===== config.mk =====
export PLATFORM = asap7
export DESIGN_NAME = axilite_master
export DESIGN_NICKNAME = d
export VERILOG_FILES = /design/src/rtl/axilite_master.sv
export SDC_FILE = /design/constraint.sdc
export NUM_CORES = 1
export LEC_CHECK = 0
export BUFFER_PORTS_ARGS = -buffer_cell BUFx4_ASAP7_75t_R
export CORE_MARGIN = 1
export CORE_UTILIZATION = 40
export CORNER = TC
export CTS_CLUSTER_DIAMETER = 10
export DETAILED_ROUTE_END_ITERATION = 7
export PLACE_DENSITY = 0.69
export SLEW_MARGIN = 20
export SYNTH_ARGS = -nofsm -noshare
export SYNTH_HDL_FRONTEND = slang
export SYNTH_SLANG_ARGS = --single-unit
export TNS_END_PERCENT = 1

===== constraint.sdc =====
# times in ps, capacitances in fF
create_clock -name axi_aclk -period 237 [get_ports axi_aclk]
set_clock_uncertainty 20 [all_clocks]
set_input_delay 0 -clock axi_aclk [delete_from_list [all_inputs] [get_ports axi_aclk]]
set_output_delay 0 -clock axi_aclk [all_outputs]
set_load 0.5 [all_outputs]

===== src/rtl/axilite_master.sv =====
// axilite_master: initiator side of the fsic AXI-Lite link.
// Converts single-cycle backend start pulses into AXI-Lite write (AW then W)
// and read (AR then R) transactions. Write and read paths are independent
// FSMs, each with one outstanding transaction. All outputs are registered.
// Optional feature macro: AXI_BRESP_EN adds the B channel (axi_bvalid,
// axi_bresp, axi_bready) plus req_werr; without it writes are posted and
// req_wdone follows the W handshake.
module axilite_master #(
  parameter int ADDR_W = 12,
  parameter int DATA_W = 32
) (
  input  logic                  axi_aclk,
  input  logic                  axi_aresetn,
  input  logic                  req_wstart,
  input  logic [ADDR_W-1:0]     req_waddr,
  input  logic [DATA_W-1:0]     req_wdata,
  input  logic [DATA_W/8-1:0]   req_wstrb,
  output logic                  req_wbusy,
  output logic                  req_wdone,
  input  logic                  req_rstart,
  input  logic [ADDR_W-1:0]     req_raddr,
  output logic                  req_rbusy,
  output logic                  req_rdone,
  output logic [DATA_W-1:0]     req_rdata,
  output logic                  axi_awvalid,
  output logic [ADDR_W-1:0]     axi_awaddr,
  input  logic                  axi_awready,
  output logic                  axi_wvalid,
  output logic [DATA_W-1:0]     axi_wdata,
  output logic [DATA_W/8-1:0]   axi_wstrb,
  input  logic                  axi_wready,
`ifdef AXI_BRESP_EN
  input  logic                  axi_bvalid,
  input  logic [1:0]            axi_bresp,
  output logic                  axi_bready,
  output logic                  req_werr,
`endif
  output logic                  axi_arvalid,
  output logic [ADDR_W-1:0]     axi_araddr,
  input  logic                  axi_arready,
  input  logic                  axi_rvalid,
  input  logic [DATA_W-1:0]     axi_rdata,
  output logic                  axi_rready
);

  typedef enum logic [1:0] {
    W_IDLE = 2'd0,
    W_ADDR = 2'd1,
    W_DATA = 2'd2,
    W_RESP = 2'd3
  } wstate_t;

  typedef enum logic [1:0] {
    R_IDLE = 2'd0,
    R_ADDR = 2'd1,
    R_DATA = 2'd2
  } rstate_t;

  wstate_t               wstate_q, wstate_d;
  logic                  awvalid_q, awvalid_d;
  logic [ADDR_W-1:0]     awaddr_q, awaddr_d;
  logic                  wvalid_q, wvalid_d;
  logic [DATA_W-1:0]     wdata_q, wdata_d;
  logic [DATA_W/8-1:0]   wstrb_q, wstrb_d;
  logic                  wbusy_q, wbusy_d;
  logic                  wdone_q, wdone_d;
`ifdef AXI_BRESP_EN
  logic                  bready_q, bready_d;
  logic                  werr_q, werr_d;
`endif

  rstate_t               rstate_q, rstate_d;
  logic                  arvalid_q, arvalid_d;
  logic [ADDR_W-1:0]     araddr_q, araddr_d;
  logic                  rready_q, rready_d;
  logic [DATA_W-1:0]     rdata_q, rdata_d;
  logic                  rbusy_q, rbusy_d;
  logic                  rdone_q, rdone_d;

  // Write path next-state: AW beat first, W beat only after AW is accepted.
  always_comb begin
    wstate_d  = wstate_q;
    awvalid_d = awvalid_q;
    awaddr_d  = awaddr_q;
    wvalid_d  = wvalid_q;
    wdata_d   = wdata_q;
    wstrb_d   = wstrb_q;
    wbusy_d   = wbusy_q;
    wdone_d   = 1'b0;
`ifdef AXI_BRESP_EN
    bready_d  = bready_q;
    werr_d    = werr_q;
`endif
    case (wstate_q)
      W_IDLE: begin
        if (req_wstart) begin
          // Request fields are captured only here, so starts while busy are ignored.
          wstate_d  = W_ADDR;
          awvalid_d = 1'b1;
          awaddr_d  = req_waddr;
          wdata_d   = req_wdata;
          wstrb_d   = req_wstrb;
          wbusy_d   = 1'b1;
        end else begin
          wstate_d  = W_IDLE;
        end
      end
      W_ADDR: begin
        if (awvalid_q && axi_awready) begin
          wstate_d  = W_DATA;
          awvalid_d = 1'b0;
          wvalid_d  = 1'b1;
        end else begin
          wstate_d  = W_ADDR;
        end
      end
      W_DATA: begin
        if (wvalid_q && axi_wready) begin
          wvalid_d = 1'b0;
`ifdef AXI_BRESP_EN
          wstate_d = W_RESP;
          bready_d = 1'b1;
`else
          wstate_d = W_IDLE;
          wbusy_d  = 1'b0;
          wdone_d  = 1'b1;
`endif
        end else begin
          wstate_d = W_DATA;
        end
      end
`ifdef AXI_BRESP_EN
      W_RESP: begin
        if (bready_q && axi_bvalid) begin
          wstate_d = W_IDLE;
          bready_d = 1'b0;
          wbusy_d  = 1'b0;
          wdone_d  = 1'b1;
          werr_d   = (axi_bresp != 2'b00);
        end else begin
          wstate_d = W_RESP;
        end
      end
`endif
      default: begin
        // Unreachable encoding: fall back to a quiet idle path.
        wstate_d  = W_IDLE;
        awvalid_d = 1'b0;
        wvalid_d  = 1'b0;
        wbusy_d   = 1'b0;
`ifdef AXI_BRESP_EN
        bready_d  = 1'b0;
`endif
      end
    endcase
  end

  // Write path state and output registers.
  always_ff @(posedge axi_aclk or negedge axi_aresetn) begin
    if (!axi_aresetn) begin
      wstate_q  <= W_IDLE;
      awvalid_q <= 1'b0;
      awaddr_q  <= {ADDR_W{1'b0}};
      wvalid_q  <= 1'b0;
      wdata_q   <= {DATA_W{1'b0}};
      wstrb_q   <= {(DATA_W/8){1'b0}};
      wbusy_q   <= 1'b0;
      wdone_q   <= 1'b0;
`ifdef AXI_BRESP_EN
      bready_q  <= 1'b0;
      werr_q    <= 1'b0;
`endif
    end else begin
      wstate_q  <= wstate_d;
      awvalid_q <= awvalid_d;
      awaddr_q  <= awaddr_d;
      wvalid_q  <= wvalid_d;
      wdata_q   <= wdata_d;
      wstrb_q   <= wstrb_d;
      wbusy_q   <= wbusy_d;
      wdone_q   <= wdone_d;
`ifdef AXI_BRESP_EN
      bready_q  <= bready_d;
      werr_q    <= werr_d;
`endif
    end
  end

  // Read path next-state: AR beat, then hold rready until the R beat arrives.
  always_comb begin
    rstate_d  = rstate_q;
    arvalid_d = arvalid_q;
    araddr_d  = araddr_q;
    rready_d  = rready_q;
    rdata_d   = rdata_q;
    rbusy_d   = rbusy_q;
    rdone_d   = 1'b0;
    case (rstate_q)
      R_IDLE: begin
        if (req_rstart) begin
          rstate_d  = R_ADDR;
          arvalid_d = 1'b1;
          araddr_d  = req_raddr;
          rbusy_d   = 1'b1;
        end else begin
          rstate_d  = R_IDLE;
        end
      end
      R_ADDR: begin
        if (arvalid_q && axi_arready) begin
          rstate_d  = R_DATA;
          arvalid_d = 1'b0;
          rready_d  = 1'b1;
        end else begin
          rstate_d  = R_ADDR;
        end
      end
      R_DATA: begin
        if (rready_q && axi_rvalid) begin
          rstate_d = R_IDLE;
          rready_d = 1'b0;
          rdata_d  = axi_rdata;
          rbusy_d  = 1'b0;
          rdone_d  = 1'b1;
        end else begin
          rstate_d = R_DATA;
        end
      end
      default: begin
        rstate_d  = R_IDLE;
        arvalid_d = 1'b0;
        rready_d  = 1'b0;
        rbusy_d   = 1'b0;
      end
    endcase
  end

  // Read path state and output registers.
  always_ff @(posedge axi_aclk or negedge axi_aresetn) begin
    if (!axi_aresetn) begin
      rstate_q  <= R_IDLE;
      arvalid_q <= 1'b0;
      araddr_q  <= {ADDR_W{1'b0}};
      rready_q  <= 1'b0;
      rdata_q   <= {DATA_W{1'b0}};
      rbusy_q   <= 1'b0;
      rdone_q   <= 1'b0;
    end else begin
      rstate_q  <= rstate_d;
      arvalid_q <= arvalid_d;
      araddr_q  <= araddr_d;
      rready_q  <= rready_d;
      rdata_q   <= rdata_d;
      rbusy_q   <= rbusy_d;
      rdone_q   <= rdone_d;
    end
  end

  assign axi_awvalid = awvalid_q;
  assign axi_awaddr  = awaddr_q;
  assign axi_wvalid  = wvalid_q;
  assign axi_wdata   = wdata_q;
  assign axi_wstrb   = wstrb_q;
  assign req_wbusy   = wbusy_q;
  assign req_wdone   = wdone_q;
`ifdef AXI_BRESP_EN
  assign axi_bready  = bready_q;
  assign req_werr    = werr_q;
`endif
  assign axi_arvalid = arvalid_q;
  assign axi_araddr  = araddr_q;
  assign axi_rready  = rready_q;
  assign req_rdata   = rdata_q;
  assign req_rbusy   = rbusy_q;
  assign req_rdone   = rdone_q;

endmodule


==> run_results.csv, run 1 <==
group,metric,value,unit
sta,fin_ws,-10.3,ps
place,place.gp.congestion,0.555,
power,clkPwrFrac,12.1,%
global_routing,first_global_vias,5865,
global_routing,grt-ovfl-total,0,
die,die_h,15.0,µm
synth,synth_area,67.1,µm²
detailed_routing,routed_via_density,5.95,
sta,min_period_over_period,104,%
status,status,"finished, violations left",
power,p_total,2480,µW
synth,synthArstFlopShare,100,%
synth,seq_area_frac_synth,58.7,%
finish,diodes,0,
critical_path,cp-startpoint,"rstate_q[1]$_DFF_PN0_",
clock_network,htreeDepth,3,
finish,layout.cells.non_filler,1173,
worst_hold_path,hold_start,"req_waddr[10]",
finish,fin_util,73.0,%
finish,nets,1174,
die,core,164,µm²
synth,synth_cells,456,
die,start_util,41.0,%
clock_network,root_buffer,"BUFx4",
sta,relSlewSlack,42.5,%
clock_network,cts_tree,"built",
clock_network,clkLatencyLatePin,66,ps
sta,max_clock_freq,4040,MHz
critical_path,required,268,ps
clock_network,cts.sinks,104,
finish,fill_cells,637,
status,violations,"setup timing",
finish,design_area,120,µm²
power,p_per_area,20800,mW/mm²
finish,drive_gt1_share,59.4,%
critical_path,cp.arrival,278,ps
power,irDropWorstVdd,5.50,mV
place,dp.cells,840,
sta,setup_viol,35,
place,hpwl,1210,µm
critical_path,cp-start-kind,"flop",
detailed_routing,vias,6980,
power,leakage,0.0953,µW
synth,syn_avg_cell_area,0.147,µm²
critical_path,critPathKind,"reg2reg",
die,die_area,224,µm²
detailed_routing,wl_per_cell,1.81,µm
finish,layout_common_cells,"BUFx2, BUFx4, INVx1, DFFASRHQNx1, TIEHIx1",
synth,synth-main-ff-cell,"DFFASRHQNx1",
synth,synth_seq_cells,104,
job,max_cap_viol_count,0,
finish,final_common_cell,"BUFx2",
global_routing,grt_max_degree,44,
power,power_frac_seq,36.1,%
power,p_switching,788,µW
detailed_routing,drt-initial-drc-count,157,
synth,yosys_warnings,1,
synth,synthDistinctLibCells,25,
global_routing,grt_pass1_wl,2840,µm
die,rows,47,
clock_network,cts_buffers,9,
finish,area_growth,78.2,%
detailed_routing,first_pass_iters,4,
die,io_pins,200,
sta,rsz0062_at_grt,"true",
detailed_routing,antenna_left,0,
power,swShare,31.7,%
sta,finalHoldViolCount,0,
sta,period_minus_slack,247,ps
critical_path,endpoint_kind,"flop",
place,post_dp_cell_area,94.2,µm²
worst_hold_path,hp-class,"in2reg",
clock_network,cts_buffer_depth,2,
power,p_comb_share,51.8,%
power,intPower,1700,µW
detailed_routing,wirelength,2120,µm
place,portBuffers,199,
die,chipWidth,15.0,µm
clock_network,cts.clk_slew.worst_paths,30,ps
critical_path,reg2reg_from,"rstate_q[1]$_DFF_PN0_",
sta,worstMarginPinSlew,184,ps
detailed_routing,drc,0,
sta,final_max_slew_viol_count,0,
global_routing,grt_use_total,9.72,%
critical_path,critPathMaxFanout,32,
==> cells in the mapped netlist (2+ instances only) <==
cell	n	area share (%)
AND2x2	50	6.5
BUFx2	23	2.5
DFFASRHQNx1	104	59
OR3x1	2	0.26
AO221x1	2	0.43
AND3x1	3	0.39
BUFx3	2	0.26
OA211x2	2	0.35
AO21x1	67	8.7
AO21x2	30	4.6
AND5x1	31	5.4
OA21x2	4	0.61
INVx1	107	7.0
BUFx6f	4	0.87
OR2x2	2	0.26
NOR2x1	11	1.4
AND4x1	2	0.30
NAND2x1	3	0.39
==> cell type report <==
class	instances	area (µm²)	area share, %
multi-input combinational	213	20.6	17.2
tap	94	2.74	2.29
inverter	109	4.81	4.02
tie	104	4.55	3.80
sequential	104	39.4	33.0
timing repair buffer	533	45.6	38.1
clock buffer	13	1.57	1.32
clock inverter	3	0.262	0.219
==> worst paths after layout <==
kind	to	slack, ps	depth (start not counted)
max	req_rdata[9]$_DFFE_PN0P_	-10	4
min	axi_awaddr[10]$_DFFE_PN0P_	4	6
max reg2reg	req_rdata[9]$_DFFE_PN0P_	-10	4
min reg2reg	axi_wdata[24]$_DFFE_PN0P_	49	2
max in group asynchronous	axi_wdata[28]$_DFFE_PN0P_	77	6
min in group asynchronous	axi_wdata[18]$_DFFE_PN0P_	8	5
==> state kept, by name, indices dropped and copies added, names as in the netlist <==
register,count
axi_wstrb,4
req_rdone,1
axi_wvalid,1
axi_wdata,32
rstate_q,2
axi_rready,1
req_rbusy,1
axi_awvalid,1
wstate_q,2
axi_arvalid,1
req_rdata,32
req_wbusy,1
req_wdone,1
axi_araddr,12
axi_awaddr,12
==> critical path, stage by stage, from the launching register on <==
cell and delay [ps]:
DFFASRHQNx1 80, INVx1 21, BUFx10 29, AND5x1 48
AO21x2 20
==> power by group through the flow <==
stage	registers [µW]	clock network, µW	logic [µW]
5_1_grt	908	317	1340
3_3_place_gp	910	0	1140
6_report	897	301	1290
4_1_cts	896	302	1220
2_1_floorplan	905	0	636
3_5_place_dp	913	0	1150
==> timing repair <==
item,CTS,global route
hold buffers,173,143
setup buffers,1,0
resized for setup,2,5
setup endpoints to repair,14,62
pin swaps,0,1
hold endpoints to repair,208,89
==> cell families after synthesis <==
kind of cell / synth area share (%)
simple gates: 15.5
buf+inv: 10.8
other cells: 0.0652
compound gates: 14.9
flops: 58.7
==> stage by stage <==
step | hold WS, ps | setup TNS [ps] | setup slack [ps]
6_report | 3.70 | -124 | -10.3
5_1_grt | 0.0310 | -327 | -12.8
4_1_cts | -43.0 | 0 | 1.31
3_5_place_dp | 2.04 | 0 | 4.55
3_3_place_gp | 1.90 | 0 | 6.96
2_1_floorplan | -41.2 | 0 | 0.533
==> metal layers <==
layer	wire, µm	GRT usage (%)
M2	682	21.9
M3	1070	18.9
M4	261	3.62
M5	103	3.49
M6	0	0
M7	0	0
No activity file was read; power rests on OpenSTA's default activity.
==> run 2: changes to the inputs <==
--- a/config.mk
+++ b/config.mk
@@ -5,13 +5,16 @@
 export SDC_FILE = /design/constraint.sdc
 export NUM_CORES = 1
 export LEC_CHECK = 0
-export BUFFER_PORTS_ARGS = -buffer_cell BUFx4_ASAP7_75t_R
+export BUFFER_PORTS_ARGS = -buffer_cell BUFx2_ASAP7_75t_R
+export CAP_MARGIN = 25
+export CELL_PAD_IN_SITES_DETAIL_PLACEMENT = 1
+export CELL_PAD_IN_SITES_GLOBAL_PLACEMENT = 1
 export CORE_MARGIN = 1
-export CORE_UTILIZATION = 40
+export CORE_UTILIZATION = 35
 export CORNER = TC
 export CTS_CLUSTER_DIAMETER = 10
 export DETAILED_ROUTE_END_ITERATION = 7
-export PLACE_DENSITY = 0.69
+export PLACE_DENSITY = 0.77
 export SLEW_MARGIN = 20
 export SYNTH_ARGS = -nofsm -noshare
 export SYNTH_HDL_FRONTEND = slang
==> run 2 against run 1 <==
Net effect:
- the flow finishes with violations (hold timing, setup timing)
- largest cell class unchanged
- clock power is 6% lower
- die area increased by 12%
- power down 2.8%
- final cell count grew 6.6%
- sequential power is 1% higher
- cell area decreased by 0.39%
- critical path depth is the same
- maximum frequency increased by 3.5%
- critical path type unchanged
==> run_results.csv, run 2 (synthesis results as in run 1) <==
group,metric,value,unit
critical_path,critical-path-top-delay-family,"flip-flops",
die,start_util,36.1,%
clock_network,cts_buffers,9,
sta,setup_viol,8,
critical_path,critPathMaxFanout,26,
critical_path,cpMaxStageDelayCell,"DFFASRHQNx1",
die,chipWidth,15.8,µm
power,clkPwrFrac,11.8,%
die,die_h,15.8,µm
critical_path,cp-startpoint,"rstate_q[1]$_DFF_PN0_",
finish,drive_gt1_share,62.1,%
power,irDropWorstVdd,6.19,mV
global_routing,grt-ovfl-total,0,
finish,layout.cells.non_filler,1250,
sta,fin_ws,-2.03,ps
finish,layout_common_cells,"BUFx2, INVx1, DFFASRHQNx1, TIEHIx1, AO21x1",
die,core,186,µm²
clock_network,cts.clk_slew.worst_paths,31,ps
job,max_cap_viol_count,0,
place,hpwl,1350,µm
clock_network,cts_buffer_depth,2,
power,p_total,2420,µW
clock_network,cts_tree,"built",
power,p_switching,857,µW
critical_path,critPathKind,"reg2reg",
finish,design_area,119,µm²
finish,diodes,0,
clock_network,cts.sinks,104,
finish,nets,1246,
power,leakage,0.0891,µW
sta,tns,-7.55,ps
global_routing,grt_max_degree,51,
die,io_pins,200,
place,portBuffers,199,
status,status,"finished, violations left",
critical_path,cp-start-kind,"flop",
sta,rsz0062_at_grt,"true",
power,p_comb_share,50.6,%
sta,final_max_slew_viol_count,0,
detailed_routing,wirelength,2950,µm
worst_hold_path,hp-class,"in2reg",
finish,area_growth,77.5,%
worst_hold_path,whs_path_depth,5,
worst_hold_path,hold_start,"axi_rdata[3]",
power,p_per_area,20300,mW/mm²
critical_path,required,264,ps
die,die_area,251,µm²
clock_network,root_buffer,"BUFx4",
power,swShare,35.5,%
critical_path,path_cells,"BUFx3 -> AND3x1 -> BUFx10 -> AO21x1",
detailed_routing,wl_per_cell,2.36,µm
place,dp.cells,848,
global_routing,grt_pass1_wl,3240,µm
detailed_routing,vias,7568,
critical_path,worst-path-buf-inv,2,
critical_path,critical_path_depth,4,
power,intPower,1560,µW
finish,final_common_cell,"BUFx2",
sta,min_period_over_period,101,%
die,rows,50,
sta,finalHoldViolCount,1,
critical_path,reg2reg_from,"rstate_q[1]$_DFF_PN0_",
critical_path,cp_slowest_stage_delay,74,ps
power,power_frac_seq,37.7,%
critical_path,cp.arrival,266,ps
place,post_dp_cell_area,88.7,µm²
sta,relSlewSlack,43.8,%
status,violations,"hold timing, setup timing",
global_routing,first_global_vias,6513,
clock_network,clkLatencyLatePin,66,ps
sta,period_minus_slack,239,ps
detailed_routing,dr_wl_m4,213,µm
detailed_routing,wl_m3,1690,µm
place,dpl_worst_slack,1.45,ps
detailed_routing,m2_length,821,µm
detailed_routing,drc,0,
place,place.gp.congestion,0.561,
detailed_routing,antenna_left,0,
sta,max_clock_freq,4180,MHz
clock_network,htreeDepth,3,
sta,worstMarginPinSlew,180,ps
critical_path,endpoint_kind,"flop",
global_routing,grt_use_total,10.2,%
detailed_routing,routed_via_density,6.05,
critical_path,worst_r2r_path_depth,4,
detailed_routing,first_pass_iters,4,
sta,hold-worst-slack,-9.39,ps
detailed_routing,drt-initial-drc-count,207,
-- run 2: cell types whose count changed in the layout (fill, tap and decap cells not counted), sizes merged --
cell  delta
BUF     +72
INV      -1
-- run 2: cell type report --
| class | instances | area, µm² |
|---|---|---|
| clock buffer | 13 | 1.44 |
| clock inverter | 2 | 0.160 |
| fill | 1639 | 66.8 |
| inverter | 109 | 4.81 |
| multi-input combinational | 213 | 20.6 |
| sequential | 104 | 39.4 |
| tap | 100 | 2.92 |
| tie | 104 | 4.55 |
| timing repair buffer | 605 | 45.2 |
-- run 2: through the flow --
step / hold slack [ps] / utilization (%)
2_1_floorplan: -41.2 / -
3_3_place_gp: -0.183 / 47.7
3_5_place_dp: 1.25 / 47.7
4_1_cts: -49.6 / 55.5
5_1_grt: -13.0 / 64.1
6_report: -9.39 / 64.1
-- run 2: timing repair --
item                                    in CTS  in global routing
hold endpoints to repair                   208                 97
setup buffers                                2                  2
gates resized for setup                      1                 13
hold buffers                               175                209
pin swaps                                    0                  1
endpoints found under the setup margin      29                 67
-- run 2: routing by layer --
| metal | global-route usage, % | vias to the layer above |
|---|---|---|
| M2 | 18.9 | 4093 |
| M6 | 0 | 0 |
| M7 | 0 | - |
| M3 | 23.8 | 570 |
| M1 | - | 2726 |
| M4 | 2.54 | 177 |
| M5 | 4.20 | 2 |
-- run 2: path summary, 6_finish.rpt --
path                                               to  slack, ps
max reg2reg                axi_araddr[11]$_DFFE_PN0P_         -2
min reg2reg                 axi_wdata[10]$_DFFE_PN0P_         50
max                        axi_araddr[11]$_DFFE_PN0P_         -2
min in group asynchronous         req_wdone$_DFF_PN0_          6
min                          req_rdata[3]$_DFFE_PN0P_         -9
max in group asynchronous   req_rdata[23]$_DFFE_PN0P_         84
-- run 2: power by group through the flow --
stage	sequential (µW)	clock [µW]	combinational, µW
2_1_floorplan	905	0	636
3_3_place_gp	912	0	988
3_5_place_dp	917	0	1010
4_1_cts	899	281	1080
5_1_grt	920	298	1270
6_report	910	284	1220
-- run 2: worst register-to-register path, stage delays in order (launching register included) --
cell and delay, ps:
DFFASRHQNx1 74, BUFx3 28, AND3x1 30, BUFx10 31
AO21x1 37
==> run 3: changes to the inputs <==
--- a/config.mk
+++ b/config.mk
@@ -5,16 +5,16 @@
 export SDC_FILE = /design/constraint.sdc
 export NUM_CORES = 1
 export LEC_CHECK = 0
-export BUFFER_PORTS_ARGS = -buffer_cell BUFx2_ASAP7_75t_R
 export CAP_MARGIN = 25
 export CELL_PAD_IN_SITES_DETAIL_PLACEMENT = 1
 export CELL_PAD_IN_SITES_GLOBAL_PLACEMENT = 1
 export CORE_MARGIN = 1
-export CORE_UTILIZATION = 35
+export CORE_UTILIZATION = 40
 export CORNER = TC
 export CTS_CLUSTER_DIAMETER = 10
 export DETAILED_ROUTE_END_ITERATION = 7
-export PLACE_DENSITY = 0.77
+export DONT_BUFFER_PORTS = 1
+export PLACE_DENSITY = 0.71
 export SLEW_MARGIN = 20
 export SYNTH_ARGS = -nofsm -noshare
 export SYNTH_HDL_FRONTEND = slang
==> constraint.sdc (replaced) <==
# times in ps, capacitances in fF
create_clock -name axi_aclk -period 237 [get_ports axi_aclk]
set_clock_uncertainty 20 [all_clocks]
set_input_delay 23.7 -clock axi_aclk [delete_from_list [all_inputs] [get_ports axi_aclk]]
set_output_delay 23.7 -clock axi_aclk [all_outputs]
set_load 0.5 [all_outputs]
==> run 3 against run 2 <==
Net effect:
- the run still ends with hold timing, setup timing unresolved
- worst hold slack worse by 4.6 ps
- clock-buffer cell count up 1
- clock power up 15%
- final cell count down 24%
- critical endpoint is now axi_araddr[0]$_DFFE_PN0P_
==> run_results.csv, run 3 (synthesis results as in run 1) <==
group,metric,value,unit
finish,diodes,0,
detailed_routing,first_pass_iters,4,
global_routing,grt-ovfl-total,0,
critical_path,cp-start-kind,"flop",
power,intPower,1400,µW
power,p_per_area,21800,mW/mm²
critical_path,cp.arrival,273,ps
worst_hold_path,whs_path_depth,4,
detailed_routing,vias,6039,
clock_network,cts.sinks,104,
critical_path,critical-path-top-delay-family,"flip-flops",
global_routing,grt_use_total,9.22,%
detailed_routing,drc,0,
sta,max_clock_freq,4120,MHz
die,core,164,µm²
die,die_area,224,µm²
power,leakage,0.0694,µW
power,p_total,2140,µW
detailed_routing,m2_length,655,µm
detailed_routing,drt-initial-drc-count,221,
place,place.gp.congestion,0.567,
critical_path,cp_slowest_stage_delay,82,ps
critical_path,cp-startpoint,"rstate_q[0]$_DFF_PN0_",
detailed_routing,routed_via_density,6.32,
critical_path,r2r_end,"axi_araddr[0]$_DFFE_PN0P_",
die,start_util,41.0,%
die,rows,47,
global_routing,grt_max_degree,105,
die,die_h,15.0,µm
critical_path,reg2reg_from,"rstate_q[0]$_DFF_PN0_",
detailed_routing,wl_m3,1090,µm
finish,layout_common_cells,"BUFx2, INVx1, DFFASRHQNx1, TIEHIx1, AO21x1",
power,p_comb_share,42.4,%
detailed_routing,antenna_left,0,
sta,setup_viol,25,
sta,relSlewSlack,36.7,%
die,chipWidth,15.0,µm
power,irDropWorstVdd,6.08,mV
clock_network,cts.clk_slew.worst_paths,31,ps
place,hpwl,1120,µm
finish,fill_cells,1256,
detailed_routing,wl_per_cell,2.23,µm
status,status,"finished, violations left",
sta,rsz0062_at_grt,"true",
place,portBuffers,0,
critical_path,critPathMaxFanout,26,
finish,area_growth,46.5,%
finish,design_area,98.3,µm²
critical_path,path_cells,"BUFx6f -> AND3x1 -> BUFx10 -> NAND2x1 -> OA21x2",
clock_network,root_buffer,"BUFx4",
critical_path,r2r_slack,-6,ps
critical_path,worst_r2r_path_depth,5,
clock_network,cts_tree,"built",
sta,hold-worst-slack,-14.0,ps
detailed_routing,topRoutingLayerUsed,"M5",
power,p_switching,744,µW
clock_network,cts_buffer_depth,2,
sta,worstMarginPinSlew,203,ps
sta,final_max_slew_viol_count,0,
status,violations,"hold timing, setup timing",
die,io_pins,200,
sta,period_minus_slack,243,ps
finish,drive_gt1_share,49.2,%
worst_hold_path,min_to,"axi_araddr[11]$_DFFE_PN0P_",
critical_path,endpoint_kind,"flop",
place,post_dp_cell_area,74.1,µm²
power,power_frac_seq,42.3,%
clock_network,htreeDepth,3,
power,clkPwrFrac,15.3,%
critical_path,worst-path-buf-inv,2,
finish,nets,956,
power,swShare,34.7,%
sta,fin_ws,-5.99,ps
finish,final_common_cell,"BUFx2",
critical_path,required,267,ps
sta,finalHoldViolCount,21,
finish,fin_util,60.0,%
worst_hold_path,hp-class,"in2reg",
job,max_cap_viol_count,0,
critical_path,cpMaxStageDelayCell,"DFFASRHQNx1",
clock_network,clkLatencyLatePin,67,ps
worst_hold_path,hold_start,"req_raddr[11]",
clock_network,cts_buffers,9,
sta,min_period_over_period,103,%
critical_path,critPathKind,"reg2reg",
detailed_routing,wirelength,2130,µm
detailed_routing,dr_wl_m4,264,µm
global_routing,first_global_vias,5159,
global_routing,grt_pass1_wl,2650,µm
## run 3: changes by cell type in the layout (fill, tap and decap cells not counted), sizes merged
cell  change
BUF     -289
## run 3: worst register-to-register path, stage by stage, from the launching register on
cell,delay [ps]
DFFASRHQNx1,82
BUFx6f,31
AND3x1,19
BUFx10,29
NAND2x1,22
OA21x2,23
## run 3: worst max path at each step
stage,end,cells after the start
finish,axi_araddr[0]$_DFFE_PN0P_,5
global route,axi_araddr[0]$_DFFE_PN0P_,5
CTS,axi_rready,2
detailed placement,req_rdata[8]$_DFFE_PN0P_,4
global placement,req_rdata[1]$_DFFE_PN0P_,4
floorplan,req_rdata[3]$_DFFE_PN0P_,4
## run 3: area by class of cell
| cell class | count | area, µm² | area share (%) |
|---|---|---|---|
| inverters | 109 | 4.83 | 4.91 |
| multi-input cells | 213 | 20.6 | 20.9 |
| well taps | 94 | 2.74 | 2.79 |
| clock inverters | 2 | 0.175 | 0.178 |
| flip-flops and latches | 104 | 39.4 | 40.1 |
| clock buffers | 14 | 1.91 | 1.94 |
| repair buffers | 315 | 24.1 | 24.5 |
| tie cells | 104 | 4.55 | 4.63 |
## run 3: power groups by stage
stage,combinational [µW],clock [µW],sequential [µW]
after floorplan,636,0,905
after global placement,740,0,911
after detailed placement,752,0,916
after CTS,837,333,898
after global routing,957,346,918
final,910,327,907
## run 3: per-stage QoR
step / cells / setup TNS [ps] / setup WS (ps) / hold WS (ps)
6_report: 955 / -81.0 / -5.99 / -14.0
5_1_grt: 955 / -169 / -10.2 / -17.6
4_1_cts: 795 / -0.957 / -0.957 / -49.0
3_5_place_dp: 643 / 0 / 4.07 / -16.0
3_3_place_gp: 643 / 0 / 8.82 / -15.7
2_1_floorplan: 559 / 0 / 0.533 / -17.5
## run 3: layer usage
metal	track usage, %	up-vias
M7	0	-
M6	0	0
M5	4.49	0
M4	4.44	130
M3	18.3	515
M2	18.3	3246
M1	-	2148
## run 3: timing repair
| action | 4_1_cts | 5_1_grt |
|---|---|---|
| pin swaps | 0 | 1 |
| setup endpoints to repair | 13 | 43 |
| hold buffers | 134 | 160 |
| hold endpoints to repair | 208 | 97 |
| setup buffers | 2 | 0 |
